===== config.mk =====
export PLATFORM = asap7
export DESIGN_NAME = fifo_fwft
export DESIGN_NICKNAME = d
export VERILOG_FILES = /design/src/rtl/fifo_defs_pkg.sv /design/src/rtl/fifo_dpram.sv /design/src/rtl/fifo_fwft.sv
export SDC_FILE = /design/constraint.sdc
export NUM_CORES = 1
export LEC_CHECK = 0
export CAP_MARGIN = 40
export CORE_MARGIN = 0.75
export CORE_UTILIZATION = 45
export CORNER = TC
export CTS_CLUSTER_DIAMETER = 15
export DETAILED_ROUTE_END_ITERATION = 7
export DONT_BUFFER_PORTS = 1
export PLACE_DENSITY = 0.65
export SETUP_SLACK_MARGIN = 2.0
export SLEW_MARGIN = 10
export SYNTH_ARGS = -nofsm -noshare
export SYNTH_HDL_FRONTEND = slang
export SYNTH_HIERARCHICAL = 1
export SYNTH_MINIMUM_KEEP_SIZE = 0
export SYNTH_SLANG_ARGS = --single-unit

===== constraint.sdc =====
# times in ps, capacitances in fF
create_clock -name clk -period 373 [get_ports clk]
set_input_delay 74.6 -clock clk [delete_from_list [all_inputs] [get_ports clk]]
set_output_delay 74.6 -clock clk [all_outputs]
set_load 1 [all_outputs]

===== src/rtl/fifo_defs_pkg.sv =====
// Shared definitions for the show-ahead FIFO (fifo_fwft) and its RAM (fifo_dpram).
// Optional feature macro: FIFO_ERR_FLAGS_EN -- when defined, fifo_fwft gains sticky
// overflow/underflow outputs; when undefined, illegal requests are silently ignored.
package fifo_defs_pkg;

  localparam int unsigned DefDataWidth   = 8;
  localparam int unsigned DefAddrWidth   = 4;
  localparam int unsigned DefAemptyLevel = 1;

  // Pointers and the element count carry one extra bit so all 2^addr_width slots are usable.
  function automatic int unsigned cnt_width(int unsigned addr_width);
    return addr_width + 1;
  endfunction

endpackage


===== src/rtl/fifo_dpram.sv =====
// Simple dual-port RAM: one write port, one synchronous read port, read-before-write on a
// same-address collision. The array itself is never reset; only the read register is.
module fifo_dpram
  import fifo_defs_pkg::*;
#(
  parameter int unsigned DATA_WIDTH = DefDataWidth,
  parameter int unsigned ADDR_WIDTH = DefAddrWidth
) (
  input  logic                  clk,
  input  logic                  rst_n,
  input  logic                  clr,
  input  logic                  wr_en,
  input  logic [ADDR_WIDTH-1:0] wr_addr,
  input  logic [DATA_WIDTH-1:0] wr_data,
  input  logic                  rd_en,
  input  logic [ADDR_WIDTH-1:0] rd_addr,
  output logic [DATA_WIDTH-1:0] rd_data
);

  localparam int unsigned Depth = 1 << ADDR_WIDTH;

  logic [DATA_WIDTH-1:0] mem [Depth];

  // Storage array write; no reset so it maps onto block RAM.
  always_ff @(posedge clk) begin
    if (wr_en) begin
      mem[wr_addr] <= wr_data;
    end
  end

  // Registered read; non-blocking semantics return the old word on a collision.
  always_ff @(posedge clk or negedge rst_n) begin
    if (!rst_n) begin
      rd_data <= '0;
    end else if (clr) begin
      rd_data <= '0;
    end else if (rd_en) begin
      rd_data <= mem[rd_addr];
    end
  end

endmodule


===== src/rtl/fifo_fwft.sv =====
// Single-clock, block-RAM backed show-ahead FIFO with registered status flags.
// Optional feature macro: FIFO_ERR_FLAGS_EN adds sticky overflow/underflow outputs.
module fifo_fwft
  import fifo_defs_pkg::*;
#(
  parameter int unsigned DATA_WIDTH   = DefDataWidth,
  parameter int unsigned ADDR_WIDTH   = DefAddrWidth,
  parameter int unsigned AFULL_LEVEL  = (1 << ADDR_WIDTH) - 2,
  parameter int unsigned AEMPTY_LEVEL = DefAemptyLevel
) (
  input  logic                  clk,
  input  logic                  rst_n,
  input  logic                  clr,
  input  logic [DATA_WIDTH-1:0] din,
  input  logic                  wr_en,
  output logic                  full,
  output logic                  almost_full,
  output logic [DATA_WIDTH-1:0] dout,
  input  logic                  rd_en,
  output logic                  empty,
  output logic                  almost_empty,
  output logic [ADDR_WIDTH:0]   elemcnt
`ifdef FIFO_ERR_FLAGS_EN
  ,
  output logic                  overflow,
  output logic                  underflow
`endif
);

  localparam int unsigned Depth = 1 << ADDR_WIDTH;
  localparam int unsigned CntW  = cnt_width(ADDR_WIDTH);

  localparam logic [CntW-1:0] AfullLvl  = CntW'(AFULL_LEVEL);
  localparam logic [CntW-1:0] AemptyLvl = CntW'(AEMPTY_LEVEL);

  if (AFULL_LEVEL > Depth) begin : g_bad_afull
    $error("fifo_fwft: AFULL_LEVEL must not exceed the depth");
  end
  if (AEMPTY_LEVEL >= Depth) begin : g_bad_aempty
    $error("fifo_fwft: AEMPTY_LEVEL must be below the depth");
  end

  logic [CntW-1:0]       wrptr_q, wrptr_d;
  logic [CntW-1:0]       rdptr_q, rdptr_d;
  logic [CntW-1:0]       count_q, count_d;
  logic                  empty_q, empty_d;
  logic                  full_q, full_d;
  logic                  afull_q, afull_d;
  logic                  aempty_q, aempty_d;
  logic                  wa, pa;
  logic                  ram_we, ram_re;
  logic [ADDR_WIDTH-1:0] ram_raddr;

  // Accept/pop decisions and next-state for pointers, count and flags.
  always_comb begin
    wa      = wr_en & ~full_q;
    pa      = rd_en & ~empty_q;
    wrptr_d = wrptr_q + CntW'(wa);
    rdptr_d = rdptr_q + CntW'(pa);
    count_d = count_q + CntW'(wa) - CntW'(pa);
    full_d  = (wrptr_d[ADDR_WIDTH-1:0] == rdptr_d[ADDR_WIDTH-1:0]) &&
              (wrptr_d[ADDR_WIDTH] != rdptr_d[ADDR_WIDTH]);
    // A word written at this edge is not yet readable from the RAM, so it does not count.
    empty_d  = ((count_d - CntW'(wa)) == '0);
    afull_d  = (count_d >= AfullLvl);
    aempty_d = (count_d <= AemptyLvl);
  end

  // RAM port control: fetch the next head on a pop, or the parked head while it is not shown.
  always_comb begin
    ram_we    = wa & ~clr;
    ram_raddr = rdptr_d[ADDR_WIDTH-1:0];
    // Skip the fetch when a pop drains the last word so dout simply holds.
    ram_re    = (pa & (count_q > CntW'(1))) | (empty_q & (count_q != '0));
  end

  // Pointer, count and flag registers; clr outranks any same-cycle request.
  always_ff @(posedge clk or negedge rst_n) begin
    if (!rst_n) begin
      wrptr_q  <= '0;
      rdptr_q  <= '0;
      count_q  <= '0;
      empty_q  <= 1'b1;
      full_q   <= 1'b0;
      afull_q  <= 1'b0;
      aempty_q <= 1'b1;
    end else if (clr) begin
      wrptr_q  <= '0;
      rdptr_q  <= '0;
      count_q  <= '0;
      empty_q  <= 1'b1;
      full_q   <= 1'b0;
      afull_q  <= 1'b0;
      aempty_q <= 1'b1;
    end else begin
      wrptr_q  <= wrptr_d;
      rdptr_q  <= rdptr_d;
      count_q  <= count_d;
      empty_q  <= empty_d;
      full_q   <= full_d;
      afull_q  <= afull_d;
      aempty_q <= aempty_d;
    end
  end

  fifo_dpram #(
    .DATA_WIDTH(DATA_WIDTH),
    .ADDR_WIDTH(ADDR_WIDTH)
  ) u_ram (
    .clk    (clk),
    .rst_n  (rst_n),
    .clr    (clr),
    .wr_en  (ram_we),
    .wr_addr(wrptr_q[ADDR_WIDTH-1:0]),
    .wr_data(din),
    .rd_en  (ram_re),
    .rd_addr(ram_raddr),
    .rd_data(dout)
  );

  assign full         = full_q;
  assign almost_full  = afull_q;
  assign empty        = empty_q;
  assign almost_empty = aempty_q;
  assign elemcnt      = count_q;

`ifdef FIFO_ERR_FLAGS_EN
  logic overflow_q, underflow_q;

  // Sticky error flags, raised on any rejected request.
  always_ff @(posedge clk or negedge rst_n) begin
    if (!rst_n) begin
      overflow_q  <= 1'b0;
      underflow_q <= 1'b0;
    end else if (clr) begin
      overflow_q  <= 1'b0;
      underflow_q <= 1'b0;
    end else begin
      overflow_q  <= overflow_q | (wr_en & full_q);
      underflow_q <= underflow_q | (rd_en & empty_q);
    end
  end

  assign overflow  = overflow_q;
  assign underflow = underflow_q;
`endif

endmodule


After elaboration in Yosys (flattened, before gate mapping)

Memories as Yosys holds them, arrays and structs flattened.
Cells that the tools add are included.

Output and inout port bits: 17
RAM bits: 128
Register bits: 27
Memories: 1

Memory list:

| name      | depth | width | read ports | clocked after memory_dff | wr ports | RTL line         | source |
|---|---|---|---|---|---|---|---|
| u_ram.mem | 16    | 8     | 1          | 0                        | 1        | fifo_dpram.sv:22 | `logic [DATA_WIDTH-1:0] mem [Depth];` |

Add/subtract/negate cells: 5
Bitwise operators: 9
Reductions and logical operators: 4
Equality and inequality tests: 2
Multiplexer cells: 11
Order comparisons: 3

Operators with widths:

| cell                                                                  | number |
|---|---|
| 8-bit two-way mux                                                     | 2 |
| 5-bit by 1-bit adder with 5-bit output                                | 3 |
| 5-bit two-way mux                                                     | 3 |
| 5-bit by 1-bit subtractor with 5-bit output                           | 2 |
| 1-bit two-way mux                                                     | 6 |
| 1-bit bitwise AND                                                     | 5 |
| 5-bit by 4-bit >= comparator with 1-bit output, second input constant | 1 |
| 5-bit by 1-bit > comparator with 1-bit output, second input constant  | 1 |
| 5-bit by 1-bit <= comparator with 1-bit output, second input constant | 1 |
| 5-bit zero test                                                       | 1 |
| 5-bit nonzero test                                                    | 1 |
| 4-bit equality test                                                   | 1 |
| 1-bit inverter                                                        | 3 |
| 2-bit nonzero test                                                    | 1 |
| 1-bit logical AND                                                     | 1 |
| 1-bit inequality test                                                 | 1 |
| 1-bit bitwise OR                                                      | 1 |

Logic depth before layout (Yosys ltp)

Gate-level depths: netlist (run 1).

Word-level depth: 7
Gate-level depth with buffers: 9

Modules after synthesis

Netlist (run 1), hierarchy kept.

Modules (own cells, without submodules):

| module     | area each (um2) | sequential area each (um2) | instances | cells each |
|---|---|---|---|---|
| fifo_dpram | 93.152          | 40.357                     | 1         | 693 |
| fifo_fwft  | 18.312          | 7.203                      | 1         | 123 |

Worst setup path before layout (run 1)

No wires, ideal clock.

Kind: register to register
Start point: reg empty_q (netlist: empty)
End point: reg u_ram.rd_data[3]
Required time: 364.3 ps
Library setup time: 8.7 ps
Buffers on the path: 1
Cell stages (with the launch flop): 10
Clock period less this slack: 343.0 ps
Path slack: 30.0 ps
Arrival time: 334.3 ps
Cell sequence: DFFASRHQNx1 AND2x2 AO21x1 AND2x2 INVx3 NOR2x2 BUFx3 OA211x2 OR4x1 AO221x1

Longest elaborated chain between the ends: 6

Ends and longest elaborated chain:

| element                                | RTL line         | source |
|---|---|---|
| start, declared                        | fifo_fwft.sv:46  | `logic empty_q, empty_d;` |
| start signal, assigned                 | fifo_fwft.sv:99  | `empty_q <= empty_d;` |
| 1-bit inverter                         | fifo_fwft.sv:57  | `pa = rd_en & ~empty_q;` |
| 1-bit bitwise AND                      | fifo_fwft.sv:57  |  |
| 5-bit by 1-bit adder with 5-bit output | fifo_fwft.sv:59  | `rdptr_d = rdptr_q + CntW'(pa);` |
| via rdptr_d[2]                         | fifo_fwft.sv:44  | `logic [CntW-1:0] rdptr_q, rdptr_d;` |
| memory read 16 x 8 bit                 | -                |  |
| 8-bit two-way mux                      | fifo_dpram.sv:37 | `end else if (rd_en) begin` |
| 8-bit two-way mux                      | fifo_dpram.sv:35 | `end else if (clr) begin` |
| end signal, assigned                   | fifo_dpram.sv:38 | `rd_data <= mem[rd_addr];` |
| end, declared                          | fifo_dpram.sv:17 | `output logic [DATA_WIDTH-1:0] rd_data` |

The timed path passes the listed nets, and every way through them passes these cells. The select of a mux whose other input is x is not followed.
A chain may end at the register's enable or synchronous reset.

Worst setup path in the final report (run 1)

Start point: reg empty_q (netlist: empty)
End point: reg u_ram.rd_data[5]

Same word-level chain as after synthesis.

==> results of run 1 <==
routing by layer:
| metal | vias to the layer above | part of all wire | GRT usage |
|---|---|---|---|
| M6 | 0 | 0 | 0 |
| M7 | - | 0 | 0 |
| M2 | 4118 | 0.41 | 0.2445 |
| M3 | 405 | 0.48 | 0.1903 |
| M4 | 40 | 0.089 | 0.02085 |
| M1 | 2761 | - | - |
| M5 | 0 | 0.013 | 0.01863 |
through the flow:
step           utilization  power [mW]
2_1_floorplan            -       1.076
3_3_place_gp        0.4543       1.090
3_5_place_dp        0.4543       1.090
4_1_cts             0.4861       1.627
5_1_grt             0.4889       1.674
6_report            0.4889       1.633
flip-flops by register name, summed over array words and instances (netlist names):
register	flops
rdptr_q	5
u_ram/mem	128
u_ram/rd_data	8
almost_empty	1
full	1
wrptr_q	5
empty	1
almost_full	1
elemcnt	5
layout make-up:
class / instances / area [µm²]
Fill cell: 1236 / 125.8
Multi-Input combinational cell: 535 / 54.06
Sequential cell: 155 / 47.56
Clock buffer: 23 / 5.351
Timing Repair Buffer: 41 / 4.010
Tap cell: 116 / 3.383
Inverter: 67 / 3.149
Clock inverter: 9 / 1.604
Tie cell: 27 / 1.181
cells in the mapped netlist (3+ instances only):
library cell,instances,area [µm²]
NOR2x2,3,0.4374
NOR2x1,62,5.424
OA211x2,34,3.966
INVx1,62,2.712
AO221x1,8,1.166
BUFx6f,16,2.333
AND4x1,8,0.8165
BUFx2,15,1.094
XOR2x2,5,0.8019
OR4x1,9,0.9185
AND3x1,17,1.487
AO21x1,73,6.386
DFFASRHQNx1,27,10.24
NAND2x2,4,0.5832
NAND2x1,159,13.91
AO33x2,16,2.333
BUFx4f,3,0.3499
DFFHQNx1,128,37.32
AO31x2,4,0.9331
XNOR2x2,10,1.604
AND2x4,4,0.5832
BUFx3,19,1.662
OR3x1,7,0.6124
BUFx12f,5,1.312
AND2x2,10,0.8748
OA21x2,82,8.369
power groups by stage:
stage	clock network, mW	logic, mW	registers (mW)
detailed placement	0	0.458	0.632
CTS	0.538	0.472	0.618
global route	0.553	0.503	0.618
global placement	0	0.458	0.633
finish	0.536	0.481	0.616
floorplan	0	0.449	0.627
worst min-delay path by stage:
stage / endpoint / start / slack, ps
6_report: elemcnt[3] / rst_n / 6
5_1_grt: u_ram/mem[6][0] / din[0] / 2
4_1_cts: u_ram/mem[6][6] / din[6] / 2
3_5_place_dp: almost_empty / rst_n / 50
3_3_place_gp: almost_empty / rst_n / 50
2_1_floorplan: almost_empty / rst_n / 48
cells by family (layout without fill, tap and decap cells):
kind of cell,count (synthesis),count (layout)
AND/OR/NAND/NOR,291,292
adder cells (fa/ha/maj),1,1
buffers and inverters,125,140
flip-flops,155,155
XOR/XNOR,17,17
other,2,27
AO/OA/AOI/OAI,225,225
what timing repair did:
| item | CTS | global route |
|---|---|---|
| endpoints found under the setup margin | 0 | 7 |
| setup buffers | 0 | 3 |
| resized for setup | 0 | 1 |
| hold buffers | 12 | 3 |
| endpoints found under the hold margin | 145 | 3 |
==> impl_metrics.json, run 1 <==
{
  "final.setup.tns_ps": -5.378,
  "dr_wl_m3_um": 1156,
  "m2_length_um": 995,
  "cts_inserted_buffers": 17,
  "dp.cells": 922,
  "ant_nets": 0,
  "crit_family": "compound AO/OA/AOI/OAI gates",
  "cap_violations": 0,
  "synth_comb_area_leader": "simple AND/OR/NAND/NOR gates",
  "finalWirelength_um": 2398,
  "violations": "negative setup slack",
  "peakVddDrop_v": 0.009136,
  "p_comb_frac": 0.294,
  "path_max_fanout": 60,
  "worst_slew_pin_slew_ps": 151.8,
  "grt_pass1_vias": 6118,
  "slew_headroom": 0.5256,
  "nets": 858,
  "slowest_stage": "DFFASRHQNx1",
  "synth_flop_cell": "DFFHQNx1",
  "synthCells": 816,
  "holdWs_ps": 5.520,
  "final_common_cell": "NAND2x1",
  "via_per_inst": 7.527,
  "crit_arrival_ps": 457,
  "end_kind": "flop",
  "yosysSeqAreaShare": 0.4267,
  "yosysWarningCount": 33,
  "syn_avg_cell_area_um2": 0.1366,
  "cts_root_buf": "BUFx4",
  "hold_viol": 0,
  "hpwl_um": 1494,
  "path_depth": 6,
  "first_iter_violations": 243,
  "n_antenna_cell": 0,
  "seqPwrFrac": 0.377,
  "clkTransAtPathRegs_ps": 17,
  "p_per_area_mw_per_mm2": 13580,
  "crit_path_max_incr_delay_ps": 70,
  "swShare": 0.3205,
  "drc": 0,
  "htreeDepth": 4,
  "maxSlewViolCount": 0,
  "crit_path_start_kind": "flop",
  "dr.pass1.iters": 4,
  "place_ws_ps": 21.60,
  "yosys.area_share.simple": 0.2399,
  "drive_gt1_frac": 0.2999,
  "fin_cells": 973,
  "die_h_um": 17.24,
  "regToRegStartpoint": "empty",
  "final_area_um2": 120.3,
  "place_area_um2": 111.8,
  "synth_xor_area_frac": 0.02472,
  "timing.fmax_ghz": 2.643,
  "rows": 58,
  "worst_ep_required_time_ps": 452,
  "period_minus_slack_ps": 378.4,
  "grt_use_total": 0.09722,
  "io_pins": 30,
  "async_reset_ff_frac": 0.1742,
  "fin_crit_sh": 1.014,
  "synth_cell_type_count": 44,
  "timing.final.ws_setup_ps": -5.378,
  "status": "finished, violations left",
  "critPathBufInv": 1,
  "pwr-share-clk": 0.328,
  "routabilityCongestion": 0.5576,
  "die_w_um": 17.24,
  "setup_viol": 1,
  "p_int_mw": 1.110,
  "clockBufferDepth": 2,
  "area_growth_pct": 7.927,
  "clkLatencyLatePin_ps": 88,
  "clock_skew_ps": 9.228,
  "reg2reg_depth": 6,
  "synth_compound_area_frac": 0.2173,
  "core-area_um2": 246.1,
  "grt_max_degree": 61,
  "cts.sinks": 155,
  "grt_pass1_wl_um": 3535,
  "synthAdderAreaFrac": 0.001831,
  "dieArea_um2": 297.1,
  "path_cells": "AND2x2 -> XNOR2x2 -> BUFx24 -> OA211x2 -> OR4x1 -> AO221x1",
  "synth-seq-cells": 155,
  "leakagePower_nw": 109.7,
  "wl_per_cell_um": 2.465,
  "globalRoute.totalOverflow": 0,
  "m4_wirelength_um": 214,
  "r2r_slack_ps": -5,
  "reg2reg_to": "u_ram/rd_data[5]",
  "cp-startpoint": "empty",
  "synth_area_um2": 111.5,
  "vias": 7324,
  "rsz0062_at_grt": "true",
  "numPortBuffers": 0,
  "start_util": 0.4530,
  "path_class": "reg -> reg",
  "final_cell_mix": "NAND2x1, DFFHQNx1, OA21x2",
  "cts_tree": "built",
  "critPathCapture": "u_ram/rd_data[5]",
  "switchingPower_mw": 0.5234,
  "hp-class": "in -> async"
}
No activity file was read; power rests on OpenSTA's default activity.
==> run 2, diff against run 1 <==
--- a/config.mk
+++ b/config.mk
@@ -6,7 +6,7 @@
 export NUM_CORES = 1
 export LEC_CHECK = 0
 export CAP_MARGIN = 40
-export CORE_MARGIN = 0.75
+export CORE_MARGIN = 1.2
 export CORE_UTILIZATION = 45
 export CORNER = TC
 export CTS_CLUSTER_DIAMETER = 15
==> constraint.sdc (replaced) <==
# times in ps, capacitances in fF
create_clock -name clk -period 490 [get_ports clk]
set_input_delay 98 -clock clk [delete_from_list [all_inputs] [get_ports clk]]
set_output_delay 98 -clock clk [all_outputs]
set_load 1 [all_outputs]
==> run 2 against run 1 <==
The run now ends clean. Highest routed layer unchanged. Sequential cell count did not move. Worst hold slack gained 5.1 ps. Design area shrank 3.8%. Final cell count down 4.1%. Power decreased by 28%. Sequential power decreased by 24%. Non-clock buffer count down 37. Fmax decreased by 3.6%. Count of clock-buffer cells in the layout grew 1. Clock skew is 4.0 ps lower. Via count decreased by 3.7%. Worst setup slack gained 100 ps.
==> impl_metrics.json, run 2 (synthesized netlist as in run 1, its figures left out) <==
{
  "n_antenna_cell": 0,
  "power_mw": 1.178,
  "path_class": "reg -> reg",
  "clkTransAtPathRegs_ps": 16,
  "swShare": 0.3172,
  "grt_pass1_wl_um": 3250,
  "core-area_um2": 241.0,
  "cts_tree": "built",
  "numPortBuffers": 0,
  "final_common_cell": "NAND2x1",
  "p_int_mw": 0.8039,
  "crit_path_start_kind": "flop",
  "seqPwrFrac": 0.398,
  "top_regs": "u_ram/mem (128), u_ram/rd_data (8)",
  "hp-class": "in -> reg",
  "cts_root_buf": "BUFx4",
  "status": "complete, no violations",
  "rows": 57,
  "grt_use_total": 0.07909,
  "hold_viol": 0,
  "drive_gt1_frac": 0.2674,
  "p_comb_frac": 0.277,
  "fin_crit_sh": 0.8009,
  "grt_max_degree": 75,
  "maxSlewViolCount": 0,
  "largest_reg_flops": 128,
  "p_per_area_mw_per_mm2": 10180,
  "first_iter_violations": 160,
  "fin_cells": 933,
  "dieArea_um2": 329.0,
  "dp.cells": 900,
  "dr.pass1.iters": 4,
  "clock_skew_ps": 5.197,
  "crit_arrival_ps": 469,
  "switchingPower_mw": 0.3735,
  "setup_viol": 0,
  "largest-register": "u_ram/mem",
  "via_per_inst": 7.557,
  "grt_pass1_vias": 6011,
  "cts.sinks": 155,
  "die_w_um": 18.14,
  "cts_inserted_buffers": 17,
  "globalRoute.totalOverflow": 0,
  "hpwl_um": 1364,
  "slew_headroom": 0.4942,
  "leakagePower_nw": 102.8,
  "rsz0062_at_grt": "false",
  "clkLatencyLatePin_ps": 85,
  "die_h_um": 18.14,
  "timing.fmax_ghz": 2.548,
  "final_cell_mix": "NAND2x1, DFFHQNx1, OA21x2",
  "path_max_fanout": 74,
  "nets": 820,
  "clockBufferDepth": 2,
  "routabilityCongestion": 0.5486,
  "io_pins": 30,
  "worst_ep_required_time_ps": 567,
  "start_util": 0.4625,
  "cap_violations": 0,
  "peakVddDrop_v": 0.007754,
  "drc": 0,
  "finalWirelength_um": 2142,
  "vias": 7051,
  "area_growth_pct": 3.793,
  "ant_nets": 0,
  "htreeDepth": 4,
  "worst_slew_pin_slew_ps": 161.8,
  "cts_resized": 0,
  "end_kind": "flop",
  "final.setup.tns_ps": 0,
  "pwr-share-clk": 0.325,
  "wl_per_cell_um": 2.296,
  "period_minus_slack_ps": 392.5
}
## run 2: layout make-up
type / count / area, µm²
fill: 1192 / 125.3
multi-input combinational: 534 / 53.92
tie: 27 / 1.181
sequential: 155 / 47.56
tap: 114 / 3.324
timing repair buffer: 4 / 0.4520
clock inverter: 8 / 1.006
clock buffer: 24 / 5.103
inverter: 67 / 3.149
## run 2: path summary, 6_finish.rpt
path / startpoint / end / slack [ps] / cells past startpoint
max: empty / u_ram/rd_data[4] / 98 / 6
max in group asynchronous: rst_n / empty / 392 / 1
min: clr / almost_full / 11 / 1
min reg2reg: u_ram/mem[6][1] / u_ram/mem[6][1] / 66 / 2
min in group asynchronous: rst_n / elemcnt[3] / 33 / 1
max reg2reg: empty / u_ram/rd_data[4] / 98 / 6
## run 2: worst max-delay path, cell delays in order, from the launching register on
cell and delay, ps:
DFFASRHQNx1 76, AND2x2 43, XNOR2x2 58, BUFx10 45
OA211x2 59, OR4x1 39, AO221x1 29
## run 2: power groups by stage
| stage | logic (mW) | clock network, mW | registers (mW) |
|---|---|---|---|
| floorplan | 0.341 | 0 | 0.478 |
| global route | 0.341 | 0.396 | 0.471 |
| global placement | 0.320 | 0 | 0.481 |
| detailed placement | 0.323 | 0 | 0.480 |
| finish | 0.326 | 0.383 | 0.469 |
| CTS | 0.325 | 0.384 | 0.469 |
## run 2: stage by stage
stage | cell area (µm²) | utilization | hold slack (ps) | setup slack [ps]
final | 115.7 | 0.4800 | 10.65 | 97.54
after global routing | 115.7 | 0.4800 | 6.233 | 89.56
after CTS | 115.7 | 0.4800 | 7.911 | 114.2
after detailed placement | 109.5 | 0.4544 | 65.04 | 108.5
after global placement | 109.5 | 0.4544 | 65.14 | 108.0
after floorplan | 112.6 | - | 63.64 | 128.8
## run 2: timing repair
action	4_1_cts	5_1_grt
hold endpoints to repair	27	0
setup buffers	0	0
hold buffers	1	0
## run 2: routing by layer
metal	wire, µm	vias to the layer above	global-route usage	share of wire
M1	-	2685	-	-
M2	909	3962	0.1984	0.42
M3	996	359	0.1504	0.46
M4	193	45	0.02190	0.090
M5	44	0	0.01672	0.021
M6	0	0	0	0
M7	0	-	0	0
==> run 3, diff against run 2 <==
==> constraint.sdc (replaced) <==
# times in ps, capacitances in fF
create_clock -name clk -period 380 [get_ports clk]
set_input_delay 76 -clock clk [delete_from_list [all_inputs] [get_ports clk]]
set_output_delay 76 -clock clk [all_outputs]
set_load 1 [all_outputs]
==> run 3 against run 2 <==
The run now ends with negative setup slack unresolved. Wire length is 8.2% higher. Sequential power up 29%. Final cell count rose by 3.6%. First-iteration DRC count fell by 19%. Count of clock-buffer cells in the layout decreased by 2. Fmax fell by 2.0%. Die area unchanged. Critical endpoint unchanged.
==> impl_metrics.json, run 3 (synthesized netlist as in run 1, its figures left out) <==
{
  "fin_crit_sh": 1.054,
  "cap_violations": 0,
  "maxSlewViolCount": 0,
  "core-area_um2": 241.0,
  "routabilityCongestion": 0.5374,
  "wl_per_cell_um": 2.397,
  "p_per_area_mw_per_mm2": 13300,
  "crit_path_max_incr_delay_ps": 74,
  "nets": 855,
  "peakVddDrop_v": 0.01552,
  "final_cell_mix": "NAND2x1, DFFHQNx1, OA21x2",
  "final.setup.tns_ps": -110.2,
  "fin_cells": 967,
  "worst_ep_required_time_ps": 456,
  "clkLatencyLatePin_ps": 86,
  "end_kind": "flop",
  "largest-register": "u_ram/mem",
  "final_common_cell": "NAND2x1",
  "fill_cells": 1191,
  "vias": 7157,
  "finalWirelength_um": 2318,
  "largest_reg_flops": 128,
  "area_growth_pct": 7.482,
  "cts_inserted_buffers": 17,
  "ant_nets": 0,
  "dr.pass1.iters": 4,
  "path_class": "reg -> reg",
  "hp-class": "in -> reg",
  "hold_viol": 0,
  "start_util": 0.4625,
  "m4_wirelength_um": 188,
  "setup_viol": 6,
  "slew_headroom": 0.3464,
  "via_per_inst": 7.401,
  "die_h_um": 18.14,
  "crit_arrival_ps": 477,
  "path_max_fanout": 79,
  "cts_resized": 0,
  "violations": "negative setup slack",
  "timing.fmax_ghz": 2.496,
  "dp.cells": 917,
  "m2_length_um": 942,
  "period_minus_slack_ps": 400.6,
  "fin_util": 0.4971,
  "grt_use_total": 0.08705,
  "first_iter_violations": 129,
  "power_mw": 1.593,
  "clkTransAtPathRegs_ps": 17,
  "status": "finished, violations left",
  "top_layer_used": "M5",
  "timing.final.ws_setup_ps": -20.61,
  "rows": 57,
  "top_regs": "u_ram/mem (128), u_ram/rd_data (8)",
  "grt_pass1_wl_um": 3491,
  "path_cells": "AND2x2 -> XNOR2x2 -> BUFx24 -> OA211x2 -> OR4x1 -> AO221x1",
  "worst_slew_pin_slew_ps": 209.1,
  "dr_wl_m3_um": 1138,
  "grt_max_degree": 80,
  "leakagePower_nw": 108.9,
  "cts_tree": "built",
  "drc": 0,
  "globalRoute.totalOverflow": 0,
  "clockBufferDepth": 2,
  "crit_path_start_kind": "flop",
  "die_w_um": 18.14,
  "numPortBuffers": 0,
  "io_pins": 30,
  "cts_root_buf": "BUFx4",
  "hpwl_um": 1412,
  "drive_gt1_frac": 0.2966,
  "n_antenna_cell": 0,
  "slowest_stage": "OA211x2",
  "dieArea_um2": 329.0,
  "clock_skew_ps": 6.310,
  "rsz0062_at_grt": "false",
  "cts.sinks": 155,
  "htreeDepth": 4,
  "grt_pass1_vias": 6193
}
==> run 3: cell types whose count changed in the layout (fill, tap and decap cells not counted), sizes merged <==
cell     delta
BUF        +33
CKINVDC     +2
INV         -1
==> run 3: critical path, delay by kind of cell (launching register included) <==
family	cells	cell delay (ps)
AO/OA/AOI/OAI	2	103
AND/OR/NAND/NOR	2	75
flip-flops	1	59
XOR/XNOR	1	53
buffers and inverters	1	36
==> run 3: stage by stage <==
| step | hold slack, ps | setup WS (ps) | area, µm² |
|---|---|---|---|
| floorplan | 49.33 | 37.02 | 112.6 |
| global placement | 51.46 | 22.08 | 111.5 |
| detailed placement | 51.79 | 21.75 | 111.5 |
| CTS | 1.835 | 13.40 | 119.6 |
| global route | 2.484 | 11.15 | 119.8 |
| finish | 7.107 | -20.61 | 119.8 |
==> run 3: metal layers <==
layer | global-route usage | vias up
M4 | 0.01819 | 35
M6 | 0 | 0
M2 | 0.2121 | 4060
M3 | 0.1739 | 310
M7 | 0 | -
M1 | - | 2752
M5 | 0.02007 | 0
==> run 3: worst paths after layout <==
| path | startpoint | end | slack, ps | depth (start not counted) |
|---|---|---|---|---|
| min in group asynchronous | rst_n | elemcnt[4] | 9 | 1 |
| min reg2reg | u_ram/mem[0][0] | u_ram/mem[0][0] | 65 | 2 |
| max in group asynchronous | rst_n | empty | 305 | 1 |
| min | din[3] | u_ram/mem[6][3] | 7 | 2 |
| max reg2reg | empty | u_ram/rd_data[4] | -21 | 6 |
| max | empty | u_ram/rd_data[4] | -21 | 6 |
==> run 3: what timing repair did <==
| action | 4_1_cts | 5_1_grt |
|---|---|---|
| setup buffers | 0 | 2 |
| endpoints found under the hold margin | 133 | 0 |
| hold buffers | 17 | 0 |
| endpoints found under the setup margin | 0 | 8 |
==> run 3: layout make-up <==
class                           count  area, µm²  area share
Timing Repair Buffer               39      3.805     0.03176
Tie cell                           27      1.181    0.009858
Sequential cell                   155      47.56      0.3970
Multi-Input combinational cell    534      53.92      0.4500
Tap cell                          114      3.324     0.02775
Inverter                           67      3.149     0.02629
Clock inverter                      9      1.633     0.01363
Clock buffer                       22      5.234     0.04369
==> run 3: where the power goes <==
part / internal (mW) / switching (mW) / leakage (nW) / total [mW]
Sequential: 0.562 / 0.0412 / 32.0 / 0.603
Clock: 0.310 / 0.212 / 9.31 / 0.521
Combinational: 0.213 / 0.256 / 67.6 / 0.469
